### config.mk
export PLATFORM = ihp-sg13g2
export DESIGN_NAME = trace_capture_flat
export DESIGN_NICKNAME = d
export VERILOG_FILES = /design/src/rtl/trace_capture_pkg.sv /design/src/rtl/trace_capture_if.sv /design/src/rtl/tc_fifo.sv /design/src/rtl/trace_capture.sv /design/src/flat_wrapper.sv
export SDC_FILE = /design/constraint.sdc
export NUM_CORES = 1
export LEC_CHECK = 0
export ABC_CLOCK_PERIOD_IN_PS = 2600
export BUFFER_PORTS_ARGS = -buffer_cell sg13g2_buf_2
export CAP_MARGIN = 20
export CORE_UTILIZATION = 40
export CTS_BUF_LIST = sg13g2_buf_4 sg13g2_buf_8
export CTS_CLUSTER_SIZE = 8
export DETAILED_ROUTE_END_ITERATION = 10
export HOLD_SLACK_MARGIN = 0.05
export SYNTH_ARGS = -nofsm -noshare
export SYNTH_HDL_FRONTEND = slang
export SYNTH_SLANG_ARGS = --single-unit
### constraint.sdc
create_clock -name clk -period 2.6 [get_ports clk]
set_clock_uncertainty 0.1 [all_clocks]
set_input_delay 0.65 -clock clk [delete_from_list [all_inputs] [get_ports clk]]
set_output_delay 0.65 -clock clk [all_outputs]
set_load 0.02 [all_outputs]
### src/rtl/trace_capture_pkg.sv
// Shared types, mode encodings and width helpers for the trace capture buffer.
package trace_capture_pkg;

    localparam logic MODE_STOP = 1'b0;
    localparam logic MODE_WRAP = 1'b1;

    localparam int DEF_DATA_W   = 64;
    localparam int DEF_CHANNELS = 2;

    function automatic int chIdW(input int channels);
        return (channels > 1) ? $clog2(channels) : 1;
    endfunction

    function automatic int entryW(input int dataW, input int channels);
        return chIdW(channels) + dataW;
    endfunction

    typedef struct packed {
        logic [chIdW(DEF_CHANNELS)-1:0] ch;
        logic [DEF_DATA_W-1:0]          data;
    } tc_entry_t;

endpackage

### src/rtl/trace_capture_if.sv
// Source strobes and reader drain handshake of the trace capture buffer.
interface trace_capture_if
    import trace_capture_pkg::*;
#(
    parameter int DATA_W   = 64,
    parameter int CHANNELS = 2
);

    localparam int CH_W = chIdW(CHANNELS);

    logic [CHANNELS-1:0]        ch_valid;
    logic [CHANNELS*DATA_W-1:0] ch_data;
    logic                       out_valid;
    logic [DATA_W-1:0]          out_data;
    logic [CH_W-1:0]            out_ch;
    logic                       out_ready;

    modport master (
        output ch_valid, ch_data, out_ready,
        input  out_valid, out_data, out_ch
    );

    modport slave (
        input  ch_valid, ch_data, out_ready,
        output out_valid, out_data, out_ch
    );

endinterface

### src/rtl/tc_fifo.sv
// Pointer-based first-word-fall-through FIFO with optional overwrite of the
// oldest entry when pushing into a full buffer.
module tc_fifo #(
    parameter int WIDTH = 66,
    parameter int DEPTH = 16
) (
    input  logic                       clk,
    input  logic                       rst,
    input  logic                       clear_i,
    input  logic                       push_i,
    input  logic                       pop_i,
    input  logic                       force_i,
    input  logic [WIDTH-1:0]           wdata_i,
    output logic [WIDTH-1:0]           rdata_o,
    output logic [$clog2(DEPTH+1)-1:0] level_o,
    output logic                       full_o,
    output logic                       empty_o
);

    localparam int AW = $clog2(DEPTH);
    localparam int LW = $clog2(DEPTH+1);

    logic [WIDTH-1:0] mem [DEPTH];
    logic [AW-1:0]    wrPtr_q, wrPtr_d;
    logic [AW-1:0]    rdPtr_q, rdPtr_d;
    logic [LW-1:0]    level_q, level_d;
    logic             isFull, isEmpty, doPush, doPop, overwrite;

    // A full push without a pop only proceeds when overwrite is forced; it
    // then advances both pointers so the oldest entry falls off.
    always_comb begin
        isFull    = (level_q == LW'(DEPTH));
        isEmpty   = (level_q == '0);
        doPop     = pop_i && !isEmpty;
        doPush    = push_i && (!isFull || doPop || force_i);
        overwrite = doPush && isFull && !doPop;
        wrPtr_d   = wrPtr_q;
        rdPtr_d   = rdPtr_q;
        level_d   = level_q;
        if (doPush) begin
            wrPtr_d = wrPtr_q + 1'b1;
        end
        if (doPop || overwrite) begin
            rdPtr_d = rdPtr_q + 1'b1;
        end
        if (doPush && !doPop && !overwrite) begin
            level_d = level_q + 1'b1;
        end else if (doPop && !doPush) begin
            level_d = level_q - 1'b1;
        end
        if (clear_i) begin
            wrPtr_d = '0;
            rdPtr_d = '0;
            level_d = '0;
        end
    end

    always_ff @(posedge clk or negedge rst) begin
        if (!rst) begin
            wrPtr_q <= '0;
            rdPtr_q <= '0;
            level_q <= '0;
        end else begin
            wrPtr_q <= wrPtr_d;
            rdPtr_q <= rdPtr_d;
            level_q <= level_d;
        end
    end

    always_ff @(posedge clk) begin
        if (doPush && !clear_i) begin
            mem[wrPtr_q] <= wdata_i;
        end
    end

    assign rdata_o = isEmpty ? '0 : mem[rdPtr_q];
    assign level_o = level_q;
    assign full_o  = isFull;
    assign empty_o = isEmpty;

endmodule

### src/rtl/trace_capture.sv
// Multi-channel capture buffer: per-channel hold registers, a round-robin
// arbiter into a shared tagged FIFO, and saturating per-channel loss counters.
module trace_capture
    import trace_capture_pkg::*;
#(
    parameter int DATA_W   = 64,
    parameter int DEPTH    = 16,
    parameter int CHANNELS = 2,
    parameter int CNT_W    = 16
) (
    input  logic                       clk,
    input  logic                       rst,
    trace_capture_if.slave             bus,
    input  logic                       clear_i,
    input  logic                       cap_en_i,
    input  logic                       wrap_mode_i,
    output logic [$clog2(DEPTH+1)-1:0] level_o,
    output logic                       full_o,
    output logic                       empty_o,
    output logic                       ovf_o,
    output logic [CHANNELS*CNT_W-1:0]  drop_cnt_o
);

    localparam int CH_W    = chIdW(CHANNELS);
    localparam int ENTRY_W = entryW(DATA_W, CHANNELS);

    typedef struct packed {
        logic [CH_W-1:0]   ch;
        logic [DATA_W-1:0] data;
    } entry_t;

    logic [CHANNELS-1:0] holdV_q, holdV_d;
    logic [DATA_W-1:0]   holdD_q [CHANNELS];
    logic [DATA_W-1:0]   holdD_d [CHANNELS];
    logic [CNT_W-1:0]    dropCnt_q [CHANNELS];
    logic [CNT_W-1:0]    dropCnt_d [CHANNELS];
    logic [CH_W-1:0]     lastGrant_q, lastGrant_d;
    logic                ovf_q, ovf_d;

    logic                fifoFull, fifoEmpty, pop, permit, wrapMode;
    logic                grantValid;
    logic [CH_W-1:0]     grantIdx, cand;
    int                  idx;
    entry_t              pushEntry, headEntry;

    assign wrapMode = (wrap_mode_i == MODE_WRAP);
    assign pop      = !fifoEmpty && bus.out_ready;
    assign permit   = wrapMode || !fifoFull || pop;

    // Search starts one past the last winner so every channel gets a turn.
    always_comb begin
        grantValid = 1'b0;
        grantIdx   = '0;
        idx        = 0;
        cand       = '0;
        for (int i = 1; i <= CHANNELS; i++) begin
            idx = int'(lastGrant_q) + i;
            if (idx >= CHANNELS) begin
                idx = idx - CHANNELS;
            end
            cand = CH_W'(idx);
            if (!grantValid && permit && !clear_i && holdV_q[cand]) begin
                grantValid = 1'b1;
                grantIdx   = cand;
            end
        end
    end

    // A granted hold may reload in the same cycle; only a busy, ungranted
    // hold turns a new arrival into a counted drop.
    always_comb begin
        holdV_d     = holdV_q;
        holdD_d     = holdD_q;
        dropCnt_d   = dropCnt_q;
        lastGrant_d = grantValid ? grantIdx : lastGrant_q;
        ovf_d       = ovf_q || (grantValid && fifoFull && !pop && wrapMode);
        for (int c = 0; c < CHANNELS; c++) begin
            if (grantValid && (grantIdx == CH_W'(c))) begin
                holdV_d[c] = 1'b0;
            end
            if (bus.ch_valid[c] && cap_en_i) begin
                if (holdV_q[c] && !(grantValid && (grantIdx == CH_W'(c)))) begin
                    if (dropCnt_q[c] != '1) begin
                        dropCnt_d[c] = dropCnt_q[c] + 1'b1;
                    end
                end else begin
                    holdV_d[c] = 1'b1;
                    holdD_d[c] = bus.ch_data[c*DATA_W +: DATA_W];
                end
            end
        end
        if (clear_i) begin
            holdV_d     = '0;
            lastGrant_d = CH_W'(CHANNELS-1);
            ovf_d       = 1'b0;
            for (int c = 0; c < CHANNELS; c++) begin
                dropCnt_d[c] = '0;
            end
        end
    end

    always_ff @(posedge clk or negedge rst) begin
        if (!rst) begin
            holdV_q     <= '0;
            lastGrant_q <= CH_W'(CHANNELS-1);
            ovf_q       <= 1'b0;
            for (int c = 0; c < CHANNELS; c++) begin
                holdD_q[c]   <= '0;
                dropCnt_q[c] <= '0;
            end
        end else begin
            holdV_q     <= holdV_d;
            holdD_q     <= holdD_d;
            dropCnt_q   <= dropCnt_d;
            lastGrant_q <= lastGrant_d;
            ovf_q       <= ovf_d;
        end
    end

    always_comb begin
        pushEntry.ch   = grantIdx;
        pushEntry.data = holdD_q[grantIdx];
    end

    tc_fifo #(
        .WIDTH(ENTRY_W),
        .DEPTH(DEPTH)
    ) u_fifo (
        .clk     (clk),
        .rst     (rst),
        .clear_i (clear_i),
        .push_i  (grantValid),
        .pop_i   (pop),
        .force_i (wrapMode),
        .wdata_i (pushEntry),
        .rdata_o (headEntry),
        .level_o (level_o),
        .full_o  (fifoFull),
        .empty_o (fifoEmpty)
    );

    assign bus.out_valid = !fifoEmpty;
    assign bus.out_data  = headEntry.data;
    assign bus.out_ch    = headEntry.ch;
    assign full_o        = fifoFull;
    assign empty_o       = fifoEmpty;
    assign ovf_o         = ovf_q;

    always_comb begin
        drop_cnt_o = '0;
        for (int c = 0; c < CHANNELS; c++) begin
            drop_cnt_o[c*CNT_W +: CNT_W] = dropCnt_q[c];
        end
    end

endmodule

### src/flat_wrapper.sv
// flat-port wrapper written by rule: the top's interface ports become plain ports
module trace_capture_flat import trace_capture_pkg::*;
#(
    parameter int DATA_W   = 64,
    parameter int DEPTH    = 16,
    parameter int CHANNELS = 2,
    parameter int CNT_W    = 16
)
  (clk, rst, clear_i, cap_en_i, wrap_mode_i, level_o, full_o, empty_o, ovf_o, drop_cnt_o, bus_ch_valid, bus_ch_data, bus_out_ready, bus_out_valid, bus_out_data, bus_out_ch);
  trace_capture_if #(.DATA_W(DATA_W), .CHANNELS(CHANNELS)) bus_i ();
  input  logic clk;
  input  logic rst;
  input  logic clear_i;
  input  logic cap_en_i;
  input  logic wrap_mode_i;
  output logic [$clog2(DEPTH+1)-1:0] level_o;
  output logic full_o;
  output logic empty_o;
  output logic ovf_o;
  output logic [CHANNELS*CNT_W-1:0] drop_cnt_o;
  input wire logic [$bits(bus_i.ch_valid)-1:0] bus_ch_valid;
  input wire logic [$bits(bus_i.ch_data)-1:0] bus_ch_data;
  input wire logic [$bits(bus_i.out_ready)-1:0] bus_out_ready;
  output wire logic [$bits(bus_i.out_valid)-1:0] bus_out_valid;
  output wire logic [$bits(bus_i.out_data)-1:0] bus_out_data;
  output wire logic [$bits(bus_i.out_ch)-1:0] bus_out_ch;
  assign bus_i.ch_valid = bus_ch_valid;
  assign bus_i.ch_data = bus_ch_data;
  assign bus_i.out_ready = bus_out_ready;
  assign bus_out_valid = bus_i.out_valid;
  assign bus_out_data = bus_i.out_data;
  assign bus_out_ch = bus_i.out_ch;
  trace_capture #(.DATA_W(DATA_W), .DEPTH(DEPTH), .CHANNELS(CHANNELS), .CNT_W(CNT_W)) u_core (.clk(clk), .rst(rst), .bus(bus_i), .clear_i(clear_i), .cap_en_i(cap_en_i), .wrap_mode_i(wrap_mode_i), .level_o(level_o), .full_o(full_o), .empty_o(empty_o), .ovf_o(ovf_o), .drop_cnt_o(drop_cnt_o));
endmodule
# Yosys cells after proc, flatten, opt, wreduce, memory -nomap -nowiden
# Memories as Yosys holds them, arrays and structs flattened.
# Cells that the tools add are included.
# Widths: inputs -> output; s select.
dict set report totals {
  reg_bits 177
  ramBits 1040
  in_bits 136
  out_inout_bits 106
  wordCells 127
  memories 1
}
dict set report classes {
  addsub 10
  order_cmp 5
  n_eq_ne 3
  mux 40
  bitwise 4
  reduce_logical 54
}
# name words width rd rd_clocked_by_memory_dff write_ports line
set mem_list {}
lappend mem_list {u_core.u_fifo.mem 16 65 1 0 1 tc_fifo.sv:23} ;# logic [WIDTH-1:0] mem [DEPTH];
# cell count
set op_table {}
lappend op_table {{$mux 64} 3}
lappend op_table {{$mux 16} 6}
lappend op_table {{$mux 65} 1}
lappend op_table {{$add 16x1->16 const B} 2}
lappend op_table {{$mux 32} 1}
lappend op_table {{$ne 16x16->1 const B} 2}
lappend op_table {{$logic_and 1x1->1} 23}
lappend op_table {{$mux 1} 21}
lappend op_table {{$reduce_bool 2->1} 9}
lappend op_table {{$mux 4} 4}
lappend op_table {{$mux 5} 3}
lappend op_table {{$logic_not 1->1} 10}
lappend op_table {{$add 4x1->4 const B} 2}
lappend op_table {{$logic_or 1x1->1} 6}
lappend op_table {{$reduce_and 3->1} 2}
lappend op_table {{$add 5x1->5 const B} 1}
lappend op_table {{$eq 5x5->1 const B} 1}
lappend op_table {{$logic_not 5->1} 1}
lappend op_table {{$sub 5x1->5 const B} 1}
lappend op_table {{$ge 2x2->1 const B} 2}
lappend op_table {{$lt 1x2->1 const B} 2}
lappend op_table {{$reduce_and 2->1} 2}
lappend op_table {{$add 1x2->3 const B} 1}
lappend op_table {{$ge 3x2->1 const B} 1}
lappend op_table {{other kinds (6)} 9}

# Longest topological paths before layout
# Gate-level depths: netlist (run 1).
dict set report depth {
  ltp_word 19
  depth_mapped 11
  depth_no_buf 6
}

# By module
# A second synthesis (run 1) with hierarchy kept.
dict set report unflattened {
  cells_unflattened 3695
  area_unflattened_um2 104810.9
}
# module instances cells_each area_each_um2
set modules_own_cells {}
lappend modules_own_cells {tc_fifo 1 3120 90834.6}
lappend modules_own_cells {trace_capture 1 575 13976.3}

# Least setup slack after synthesis (run 1)
# Ideal clock, no wire load.
dict set report synth_timing {
  kind {register to output}
  from {register u_core.u_fifo.rdPtr_q[2]}
  to {output bus_out_data[18]}
  t_arrival_ps 1282
  setup_slack_ps 568
  path_stages_with_launch 7
  n_path_buf 3
  path_cell_list {dfrbpq_1 buf_1 buf_2 buf_1 mux4_1 mux4_1 and2_1}
}
dict set report synth_between {
  elab_chain_len 2
}
# element line
set synth_rtl {}
lappend synth_rtl {{start: declaration} tc_fifo.sv:25} ;# logic [AW-1:0] rdPtr_q, rdPtr_d;
lappend synth_rtl {{start signal: assignment} tc_fifo.sv:65} ;# rdPtr_q <= rdPtr_d;
lappend synth_rtl {{$mem_v2 16x65} n/a}
lappend synth_rtl {{$mux 65} tc_fifo.sv:76} ;# assign rdata_o = isEmpty ? '0 : mem[rdPtr_q];
lappend synth_rtl {{end: declaration} flat_wrapper.sv:25} ;# output wire logic [$bits(bus_i.out_data)-1:0] bus_out_data;
# No other way between the ends.

# Worst setup path after layout (run 1)
dict set report layout_timing {
  from {register u_core.u_fifo.rdPtr_q[0]}
  to {output bus_out_data[7]}
}
# Same word-level chain as after synthesis.

==> flow_metrics.py, run 1 <==
metrics = {
    "timing": {
        "timing.final.crit_period_ps": 2560,
        "tightest_slew_ps": 1030,
        "hold_viol": 0,
        "rsz0062_at_grt": "yes",
        "setup_violations": 0,
        "period_share_pct": 98.3,
        "drv_fanout": 1,
        "slew_violations": 0,
        "fmax_ghz": 0.391,
        "slew_headroom_pct": 59.0,
    },
    "clocking": {
        "clock_latency_ps": 480,
        "cts_buffer_depth": 4,
        "clk_pin_slew_worst_paths_ps": 30,
        "htree_levels": 5,
        "cts-root-buf": "buf_8",
        "cts_tree": "done",
        "numCtsBuffers": 202,
        "cts.sinks": 1217,
    },
    "drt": {
        "dr.pass1.iters": 5,
        "vias": 39400,
        "wl_metal2_mm": 109,
        "wl_mm": 205,
        "drcViolationCount": 0,
        "routed-wl-metal4_mm": 3.07,
        "ant_nets": 0,
        "avgRoutedWirePerCell_um": 30.7,
        "vias_per_cell": 5.92,
        "drtIter0Drc": 1778,
        "dr_wl_metal3_mm": 92.3,
        "highest_layer": "Metal5",
    },
    "pwr": {
        "clockPowerShare_pct": 21.7,
        "powerDensity_mw_per_mm2": 403,
        "leakage_nw": 9180,
        "ir_drop_uv": 26200,
        "seqPwrFrac_pct": 55.7,
        "swShare_pct": 19.5,
        "p_int_w": 0.0399,
        "power.switching_w": 0.00965,
        "p_comb_share_pct": 22.6,
        "power_w": 0.0496,
    },
    "placed_design": {
        "portBuffers": 241,
        "place.gp.congestion": 0.499,
        "dp_hpwl_mm": 158,
    },
    "critical_path": {
        "cp_cell_sequence": "buf_16, buf_2, buf_16, buf_16, mux4_1, mux4_1, and2_2, buf_8",
        "slowest_delay_ps": 270,
        "worstSetupEndpointType": "output pin",
        "crit_required_ps": 1850,
        "critPathMostFrequentCell": "buf_16",
        "critPathKind": "flop to output pin",
        "cp_slowest_cell": "mux4_1",
        "critPathMaxFanout": 8,
        "arrival_ps": 1810,
        "crit_path_start_kind": "flop",
    },
    "layout": {
        "num-fill-cells": 14300,
        "final_cell_mix": "dfrbpq_1, nand2_1, o21ai_1, tiehi, buf_1",
        "mostFrequentLayoutCell": "dfrbpq_1",
        "nNetsFinal": 6789,
        "num_antenna_cells": 0,
        "area_delta_synth_final_pct": 19.1,
        "final_layout_size_suffix_gt1_share_pct": 13.1,
        "utilization_pct": 47.8,
    },
    "yosys": {
        "ys_seq_area_share_pct": 57.8,
        "syn_avg_cell_area_um2": 21.5,
        "synth_warnings": 1,
        "netlist-cell-type-count": 34,
        "synth_compound_area_share_pct": 10.3,
        "muxShareOfSynthArea_pct": 14.5,
        "yosys.area_share.xor_xnor_pct": 0.127,
        "syn_area_mm2": 0.103,
        "synth-simple-area-share_pct": 10.5,
        "synth_comb_area_leader": "multiplexers",
        "synth_cells": 4796,
        "synth-seq-cells": 1217,
    },
    "status": {
        "status": "finished, violations left",
        "violations": "fanout limit",
    },
    "global_routing": {
        "grt_pass1_wl_mm": 306,
        "antenna_found_initial": 0,
        "grt.total_usage_pct": 8.78,
        "grt_pass1_vias": 40500,
        "overflow": 0,
        "grt_max_degree": 17,
    },
    "floorplan": {
        "ios": 242,
        "initial_core_util_pct": 40.2,
        "core_area_mm2": 0.257,
        "core.rowCount": 134,
        "fp.dieW_um": 543,
        "dieArea_mm2": 0.295,
        "die_y_um": 543,
        "taps": 0,
    },
    "flow_run": {
        "drv_cap": 0,
    },
    "min_path": {
        "hp-class": "flop to flop",
    },
}
-- stage by stage --
stage | instance area (µm²) | setup TNS (ps) | std cells | hold WS [ps] | setup WS, ps
global placement | 115000 | -473 | 6399 | 170 | -61.7
detailed placement | 115000 | -1830 | 6399 | 175 | -74.9
floorplan | 111000 | 0 | 5835 | 162 | 568
CTS | 121000 | -432 | 6621 | 168 | -53.8
finish | 123000 | 0 | 6660 | 183 | 44.0
global route | 123000 | -4370 | 6660 | 128 | -136
-- cell usage after synthesis (all sizes together) --
library cell,number,area (µm²)
o21ai,1050,9530
nor4,3,32.7
and4,8,116
nor2b,14,127
a21oi,93,844
nor3,14,134
buf,556,6980
mux4,325,12400
nand3b,3,38.1
xor2,3,43.5
or3,6,76.2
nand2,1055,7660
or4,3,43.5
a22oi,2,21.7
inv,21,114
dfrbpq,1217,59600
and2,82,744
nand3,37,336
nor2,44,323
mux2,140,2540
a21o,12,152
xnor2,6,87.1
or2,2,18.1
a221oi,6,87.1
tiehi,1,7.26
nand4,13,142
nand2b,5,45.4
and3,75,953
-- worst max-delay path, delay by kind of cell (launching register included) --
kind                   cells  cell delay, ps
buffers and inverters      5             450
flip-flops                 1             240
multiplexers               2             500
AND/OR/NAND/NOR            1             130
-- sequential cells by signal, summed over array words and instances (netlist names) --
signal	count
u_core.u_fifo.mem	1040
u_core.holdD_q	128
u_core.drop_cnt_o	32
u_core.u_fifo.level_o	5
u_core.u_fifo.rdPtr_q	4
u_core.u_fifo.wrPtr_q	4
u_core.holdV_q	2
u_core.lastGrant_q	1
u_core.ovf_o	1
-- final timing paths --
path                                               start                         to  slack (ps)  cells after the start
worst max-delay path            u_core.u_fifo.rdPtr_q[0]            bus_out_data[7]          40                      8
worst min-delay path            u_core.u_fifo.mem[4][55]   u_core.u_fifo.mem[4][55]         180                      2
worst max register to register         u_core.holdV_q[0]  u_core.u_fifo.mem[10][26]         400                      6
worst min register to register  u_core.u_fifo.mem[4][55]   u_core.u_fifo.mem[4][55]         180                      2
max in group asynchronous                            rst         u_core.holdD_q[84]        1410                      4
min in group asynchronous                            rst        u_core.holdD_q[109]         520                      2
-- metal layers --
| layer | up-vias | GRT usage (%) |
|---|---|---|
| Metal1 | 20800 | - |
| Metal2 | 18200 | 21.0 |
| Metal3 | 455 | 14.6 |
| Metal4 | 7 | 0.0489 |
| Metal5 | - | 0 |
-- power by group through the flow --
stage | clock network, W | logic [W] | registers, W
after global routing | 0.0116 | 0.0119 | 0.0277
after detailed placement | 0 | 0.00962 | 0.0279
after global placement | 0 | 0.00955 | 0.0278
after CTS | 0.0109 | 0.0104 | 0.0276
final | 0.0108 | 0.0112 | 0.0276
after floorplan | 0 | 0.00746 | 0.0276
-- kinds of logic (layout without fill, tap and decap cells) --
logic type / after synthesis / in the layout
compound gates: 1163 / 1163
xor+xnor: 9 / 9
buf+inv: 577 / 1402
flops: 1217 / 1217
mux: 465 / 465
other cells: 1 / 1040
simple gates: 1364 / 1364
-- layout make-up --
class | count | area [µm²] | area share, %
inverters | 21 | 120 | 0.0975
multi-input cells | 3001 | 36500 | 29.7
tie cells | 1040 | 7550 | 6.14
clock inverters | 2 | 18.1 | 0.0148
flip-flops and latches | 1217 | 59600 | 48.5
clock buffers | 209 | 4930 | 4.01
repair buffers | 1170 | 14100 | 11.5
-- timing repair --
action | 4_1_cts | 5_1_grt
pin swaps | 9 | 28
setup endpoints to repair | 65 | 65
endpoints found under the hold margin | 0 | 0
setup buffers | 11 | 40
cloned | 0 | 0
resized for setup | 194 | 133
hold buffers | 0 | 0
Note: power is estimated with default switching activity, not from simulation.
==> inputs of run 2 (changes only) <==
--- a/config.mk
+++ b/config.mk
@@ -8,11 +8,14 @@
 export ABC_CLOCK_PERIOD_IN_PS = 2600
 export BUFFER_PORTS_ARGS = -buffer_cell sg13g2_buf_2
 export CAP_MARGIN = 20
+export CELL_PAD_IN_SITES_DETAIL_PLACEMENT = 1
+export CELL_PAD_IN_SITES_GLOBAL_PLACEMENT = 2
 export CORE_UTILIZATION = 40
 export CTS_BUF_LIST = sg13g2_buf_4 sg13g2_buf_8
 export CTS_CLUSTER_SIZE = 8
 export DETAILED_ROUTE_END_ITERATION = 10
 export HOLD_SLACK_MARGIN = 0.05
+export PLACE_DENSITY_LB_ADDON = 0.1
 export SYNTH_ARGS = -nofsm -noshare
 export SYNTH_HDL_FRONTEND = slang
 export SYNTH_SLANG_ARGS = --single-unit
==> run 2 against run 1 <==
Against the previous run:
- the run still ends with fanout limit unresolved
- first-iteration DRC count decreased by 24%
- worst hold slack worse by 1.7 ps
- routed wire length up 9.4%
- final cell count fell by 0.12%
- die area did not move
- largest cell class unchanged
- utilization hardly changed
- worst setup slack improved by 29 ps
- critical path depth grew 1
- cell area is essentially flat
- sequential power hardly changed
- flip-flop and latch count unchanged
- combinational power about the same
==> flow_metrics.py, run 2 (synthesized netlist as in run 1, its figures left out) <==
metrics = {
    "drt": {
        "drcViolationCount": 0,
        "drtIter0Drc": 1354,
        "avgRoutedWirePerCell_um": 33.7,
        "dr.pass1.iters": 6,
        "vias": 39000,
        "vias_per_cell": 5.86,
        "dr_wl_metal3_mm": 101,
        "wl_mm": 224,
        "wl_metal2_mm": 121,
        "routed-wl-metal4_mm": 1.07,
        "ant_nets": 0,
    },
    "clocking": {
        "cts_hold_buffers": 0,
        "cts.sinks": 1217,
        "numCtsBuffers": 202,
        "clock_latency_ps": 500,
        "cts_tree": "done",
        "cts_buffer_depth": 4,
        "htree_levels": 5,
        "cts-root-buf": "buf_8",
        "clk_pin_slew_worst_paths_ps": 30,
    },
    "pwr": {
        "seqPwrFrac_pct": 55.3,
        "power.switching_w": 0.00980,
        "p_comb_share_pct": 22.8,
        "leakage_nw": 8630,
        "p_int_w": 0.0400,
        "clockPowerShare_pct": 21.9,
        "swShare_pct": 19.7,
        "power_w": 0.0498,
        "powerDensity_mw_per_mm2": 406,
        "ir_drop_uv": 14500,
    },
    "critical_path": {
        "regToRegEndpoint": "u_core.u_fifo.mem[6][15]",
        "worst-path-stages": 9,
        "cp-startpoint": "u_core.u_fifo.rdPtr_q[0]",
        "r2r_slack_ps": 300,
        "cp_slowest_cell": "mux4_1",
        "cp_cell_sequence": "buf_8, buf_16, buf_16, buf_2, buf_8, mux4_1, mux4_1, and2_1, buf_8",
        "r2r_start": "u_core.u_fifo.level_o[1]",
        "crit_family": "buffers and inverters",
        "crit_path_start_kind": "flop",
        "worstSetupEndpointType": "output pin",
        "crit_required_ps": 1850,
        "critPathMostFrequentCell": "buf_8",
        "critPathMaxFanout": 8,
        "r2r_cells": 12,
        "cp_num_buf_inv": 6,
        "critPathKind": "flop to output pin",
        "arrival_ps": 1780,
        "worstSetupEndpoint": "bus_out_data[50]",
        "slowest_delay_ps": 230,
    },
    "flow_run": {
        "drv_cap": 0,
    },
    "layout": {
        "seq_area_mm2": 0.0596,
        "area_delta_synth_final_pct": 19.0,
        "largest_register": "u_core.u_fifo.mem",
        "num_antenna_cells": 0,
        "mostFrequentLayoutCell": "dfrbpq_1",
        "final_layout_size_suffix_gt1_share_pct": 13.6,
        "final_cell_mix": "dfrbpq_1, nand2_1, o21ai_1, tiehi, buf_1",
        "nNetsFinal": 6780,
        "largest_reg_flops": 1040,
        "multi_input_area_mm2": 0.0365,
        "num-fill-cells": 16200,
        "layout.cells.non_filler": 6652,
        "utilization_pct": 47.8,
    },
    "global_routing": {
        "grt_max_degree": 17,
        "grt_pass1_wl_mm": 334,
        "antenna_found_initial": 3,
        "overflow": 0,
        "grt_pass1_vias": 43200,
        "grt.total_usage_pct": 9.73,
    },
    "timing": {
        "timing.final.crit_period_ps": 2530,
        "tightest_slew_ps": 399,
        "setup_violations": 0,
        "drv_fanout": 1,
        "rsz0062_at_grt": "yes",
        "slew_violations": 0,
        "slew_headroom_pct": 84.1,
        "hold_ws_ps": 181,
        "fmax_ghz": 0.396,
        "period_share_pct": 97.2,
        "tns_ps": 0,
        "hold_viol": 0,
    },
    "placed_design": {
        "dp_hpwl_mm": 174,
        "dp_cells": 6408,
        "place.gp.congestion": 0.487,
        "portBuffers": 241,
    },
    "min_path": {
        "hp-class": "flop to flop",
        "hold-path-cell-count": 2,
    },
    "floorplan": {
        "initial_core_util_pct": 40.2,
        "core_area_mm2": 0.257,
        "fp.dieW_um": 543,
        "core.rowCount": 134,
        "die_y_um": 543,
        "dieArea_mm2": 0.295,
        "ios": 242,
        "taps": 0,
    },
    "status": {
        "status": "finished, violations left",
        "violations": "fanout limit",
    },
}
==> run 2: changes by cell type in the layout (fill, tap and decap cells not counted), sizes merged <==
cell	delta
buf	-9
inv	+1
==> run 2: cell type report <==
type	count	area share (%)
Clock buffer	209	4.02
Clock inverter	3	0.0177
Inverter	21	0.0961
Multi-Input combinational cell	3001	29.7
Sequential cell	1217	48.6
Tie cell	1040	6.15
Timing Repair Buffer	1161	11.4
==> run 2: power by group through the flow <==
| stage | registers (W) | logic [W] | clock network, W |
|---|---|---|---|
| after floorplan | 0.0276 | 0.00746 | 0 |
| after global placement | 0.0279 | 0.00985 | 0 |
| after detailed placement | 0.0279 | 0.00989 | 0 |
| after CTS | 0.0276 | 0.0109 | 0.0111 |
| after global routing | 0.0277 | 0.0121 | 0.0118 |
| final | 0.0276 | 0.0114 | 0.0109 |
==> run 2: per-layer routing <==
metal,up-vias,track usage (%),part of all wire (%)
Metal1,20800,-,-
Metal2,18000,23.2,54
Metal3,168,16.3,45
Metal4,0,0,0.48
Metal5,-,0,0
==> run 2: tightest hold or removal path, delay by kind of cell, from the launching register on <==
family          cells  cell delay [ps]
compound gates      1               40
flops               1              180
simple gates        1               30
==> run 2: worst min-delay path by stage <==
stage                         startpoint                         to  slack (ps)
4_1_cts                 bus_ch_data[111]         u_core.holdD_q[47]         140
3_5_place_dp    u_core.u_fifo.mem[6][20]   u_core.u_fifo.mem[6][20]         180
5_1_grt                  bus_ch_data[64]          u_core.holdD_q[0]         110
6_report       u_core.u_fifo.mem[13][39]  u_core.u_fifo.mem[13][39]         180
2_1_floorplan   u_core.u_fifo.mem[0][10]   u_core.u_fifo.mem[0][10]         160
3_3_place_gp    u_core.u_fifo.mem[1][40]   u_core.u_fifo.mem[1][40]         170
==> run 2: what timing repair did <==
action,CTS,global route
setup endpoints to repair,65,65
gates cloned,0,0
pin swaps,27,18
setup buffers,17,18
resized for setup,163,75
==> run 2: through the flow <==
stage               setup WS, ps  cell area (µm²)
CTS                        -99.3           122000
global route                -171           123000
detailed placement         -61.1           115000
global placement           -24.8           115000
floorplan                    568           111000
finish                      72.6           123000
==> inputs of run 3 (changes only) <==
--- a/config.mk
+++ b/config.mk
@@ -18,4 +18,5 @@
 export PLACE_DENSITY_LB_ADDON = 0.1
 export SYNTH_ARGS = -nofsm -noshare
 export SYNTH_HDL_FRONTEND = slang
+export SYNTH_HIERARCHICAL = 1
 export SYNTH_SLANG_ARGS = --single-unit
==> run 3 against run 2 <==
Against the previous run:
- the flow still finishes with violations (fanout limit)
- synthesized area grew 1.6%
- fmax down 1.2%
- via count down 16%
- worst hold slack better by 35 ps
- combinational power fell by 73%
- total power shrank 18%
- critical path type unchanged
- largest power group unchanged
==> flow_metrics.py, run 3 <==
metrics = {
    "layout": {
        "mostFrequentLayoutCell": "mux2_1",
        "largest_reg_flops": 1040,
        "largest_register": "u_core/u_fifo/mem",
        "area_delta_synth_final_pct": 18.5,
        "num_antenna_cells": 0,
        "final_cell_mix": "mux2_1, dfrbpq_1, tiehi, buf_8, buf_2",
        "nNetsFinal": 5633,
        "layout.cells.non_filler": 5504,
        "final_layout_size_suffix_gt1_share_pct": 17.8,
    },
    "global_routing": {
        "grt_pass1_wl_mm": 315,
        "antenna_found_initial": 4,
        "grt.total_usage_pct": 9.29,
        "grt_max_degree": 17,
        "overflow": 0,
        "grt_pass1_vias": 37400,
    },
    "floorplan": {
        "taps": 0,
        "die_y_um": 547,
        "initial_core_util_pct": 40.2,
        "core_area_mm2": 0.261,
        "core.rowCount": 135,
        "dieArea_mm2": 0.299,
        "fp.dieW_um": 547,
        "ios": 242,
    },
    "timing": {
        "drv_fanout": 1,
        "setup_violations": 0,
        "setup_ws_ps": 40.9,
        "hold_viol": 0,
        "slew_headroom_pct": 85.0,
        "rsz0062_at_grt": "yes",
        "slew_violations": 0,
        "fmax_ghz": 0.391,
        "timing.final.crit_period_ps": 2560,
        "period_share_pct": 98.4,
        "tightest_slew_ps": 376,
    },
    "yosys": {
        "synth_top_area_share_pct": 56.9,
        "synth_cells": 3695,
        "netlist-cell-type-count": 41,
        "synth_warnings": 5,
        "ys_top_cells_by_area": "dfrbpq_1, mux2_1, mux4_1, buf_8, buf_16",
        "synth_largest_area_cell": "dfrbpq_1",
        "synth-seq-cells": 1217,
        "syn_area_mm2": 0.105,
        "ys_seq_area_share_pct": 56.9,
        "synth_flop_cell": "dfrbpq_1",
        "syn_avg_cell_area_um2": 28.4,
        "yosysMostFrequentCell": "mux2_1",
        "synth_common_cells": "mux2_1, dfrbpq_1, mux4_1, buf_8, o21ai_1",
    },
    "critical_path": {
        "arrival_ps": 1810,
        "worstSetupEndpointType": "output pin",
        "crit_required_ps": 1850,
        "critPathKind": "flop to output pin",
        "critPathMaxFanout": 6,
        "crit_path_start_kind": "flop",
    },
    "status": {
        "violations": "fanout limit",
        "status": "finished, violations left",
    },
    "clocking": {
        "cts_buffer_depth": 4,
        "htree_levels": 5,
        "cts_hold_buffers": 0,
        "cts.sinks": 1217,
        "numCtsBuffers": 202,
        "cts_tree": "done",
        "clock_latency_ps": 490,
        "cts-root-buf": "buf_8",
        "clk_pin_slew_worst_paths_ps": 30,
    },
    "drt": {
        "drtIter0Drc": 1147,
        "ant_nets": 0,
        "dr.pass1.iters": 4,
        "avgRoutedWirePerCell_um": 39.5,
        "wl_mm": 217,
        "drcViolationCount": 0,
        "vias": 32700,
        "vias_per_cell": 5.95,
    },
    "pwr": {
        "ir_drop_uv": 4800,
        "power_w": 0.0409,
        "powerDensity_mw_per_mm2": 330,
        "leakage_nw": 9040,
    },
    "placed_design": {
        "dp_cells": 5220,
        "place.gp.congestion": 0.461,
        "post-place-ws_ps": -17.6,
        "portBuffers": 241,
        "dp_hpwl_mm": 162,
    },
    "flow_run": {
        "drv_cap": 0,
    },
    "min_path": {
        "hp-class": "flop to flop",
    },
}
run 3: cell types whose count changed in the layout (fill, tap and decap cells not counted), moves of 45 or more:
cell     change
and3_1      -71
mux2_1    +1136
nand2_1   -1036
buf_1      -198
a21oi_2     +45
mux4_1      -65
o21ai_1    -946
run 3: critical path, cell delays in order, from the launching register on:
cell	delay (ps)
dfrbpq_2	190
nor4_2	170
buf_2	140
a21oi_2	90
buf_8	130
buf_4	110
buf_2	90
a22oi_1	90
o21ai_1	160
buf_2	140
run 3: cell families after synthesis:
| logic type | share of synthesized area [%] |
|---|---|
| buf+inv | 6.75 |
| other cells | 0.00692 |
| flops | 56.9 |
| xor+xnor | 0.0554 |
| mux | 31.6 |
| compound gates | 2.27 |
| simple gates | 2.46 |
run 3: final cells by class:
cell class / count / area [µm²]
inverters: 24 / 142
flip-flops and latches: 1217 / 59600
clock inverters: 2 / 23.6
multi-input cells: 2047 / 38400
fillers: 15500 / 137000
repair buffers: 965 / 13600
clock buffers: 209 / 4930
tie cells: 1040 / 7550
run 3: worst paths after layout:
| path | start | to | slack, ps | cells past startpoint |
|---|---|---|---|---|
| worst max-delay path | u_core/u_fifo/level_o[3] | bus_out_data[5] | 40 | 9 |
| worst min-delay path | u_core/holdD_q[25] | u_core/holdD_q[25] | 220 | 1 |
| worst min register to register | u_core/holdD_q[25] | u_core/holdD_q[25] | 220 | 1 |
| min in group asynchronous | rst | u_core/holdD_q[120] | 690 | 2 |
| worst max register to register | u_core/u_fifo/level_o[3] | u_core/u_fifo/mem[3][18] | 190 | 14 |
| max in group asynchronous | rst | u_core/drop_cnt_o[11] | 1210 | 5 |
run 3: where the power goes:
group | total (W) | switching [W] | internal, W
combinational | 0.00307 | 0.00148 | 0.00159
clock | 0.0109 | 0.00495 | 0.00594
sequential | 0.0270 | 0.000346 | 0.0266
total | 0.0409 | 0.00677 | 0.0342
run 3: repair_timing:
action,CTS,global route
gates resized for setup,246,122
cloned,0,0
endpoints found under the setup margin,65,264
setup buffers,32,42
pin swaps,32,55
hold endpoints to repair,0,0
run 3: through the flow:
step	area [µm²]	setup TNS (ps)	hold slack (ps)	utilization [%]
floorplan	112000	0	198	-
global placement	115000	-611	208	44.2
detailed placement	115000	-167	209	44.2
CTS	123000	-756	136	47.0
global route	124000	-6090	115	47.6
finish	124000	0	216	47.6
run 3: routing by layer:
layer	wire (µm)	up-vias	global-route usage, %
Metal1	-	17400	-
Metal2	119000	15200	22.3
Metal3	97000	125	15.4
Metal4	1190	0	0
Metal5	0	-	0
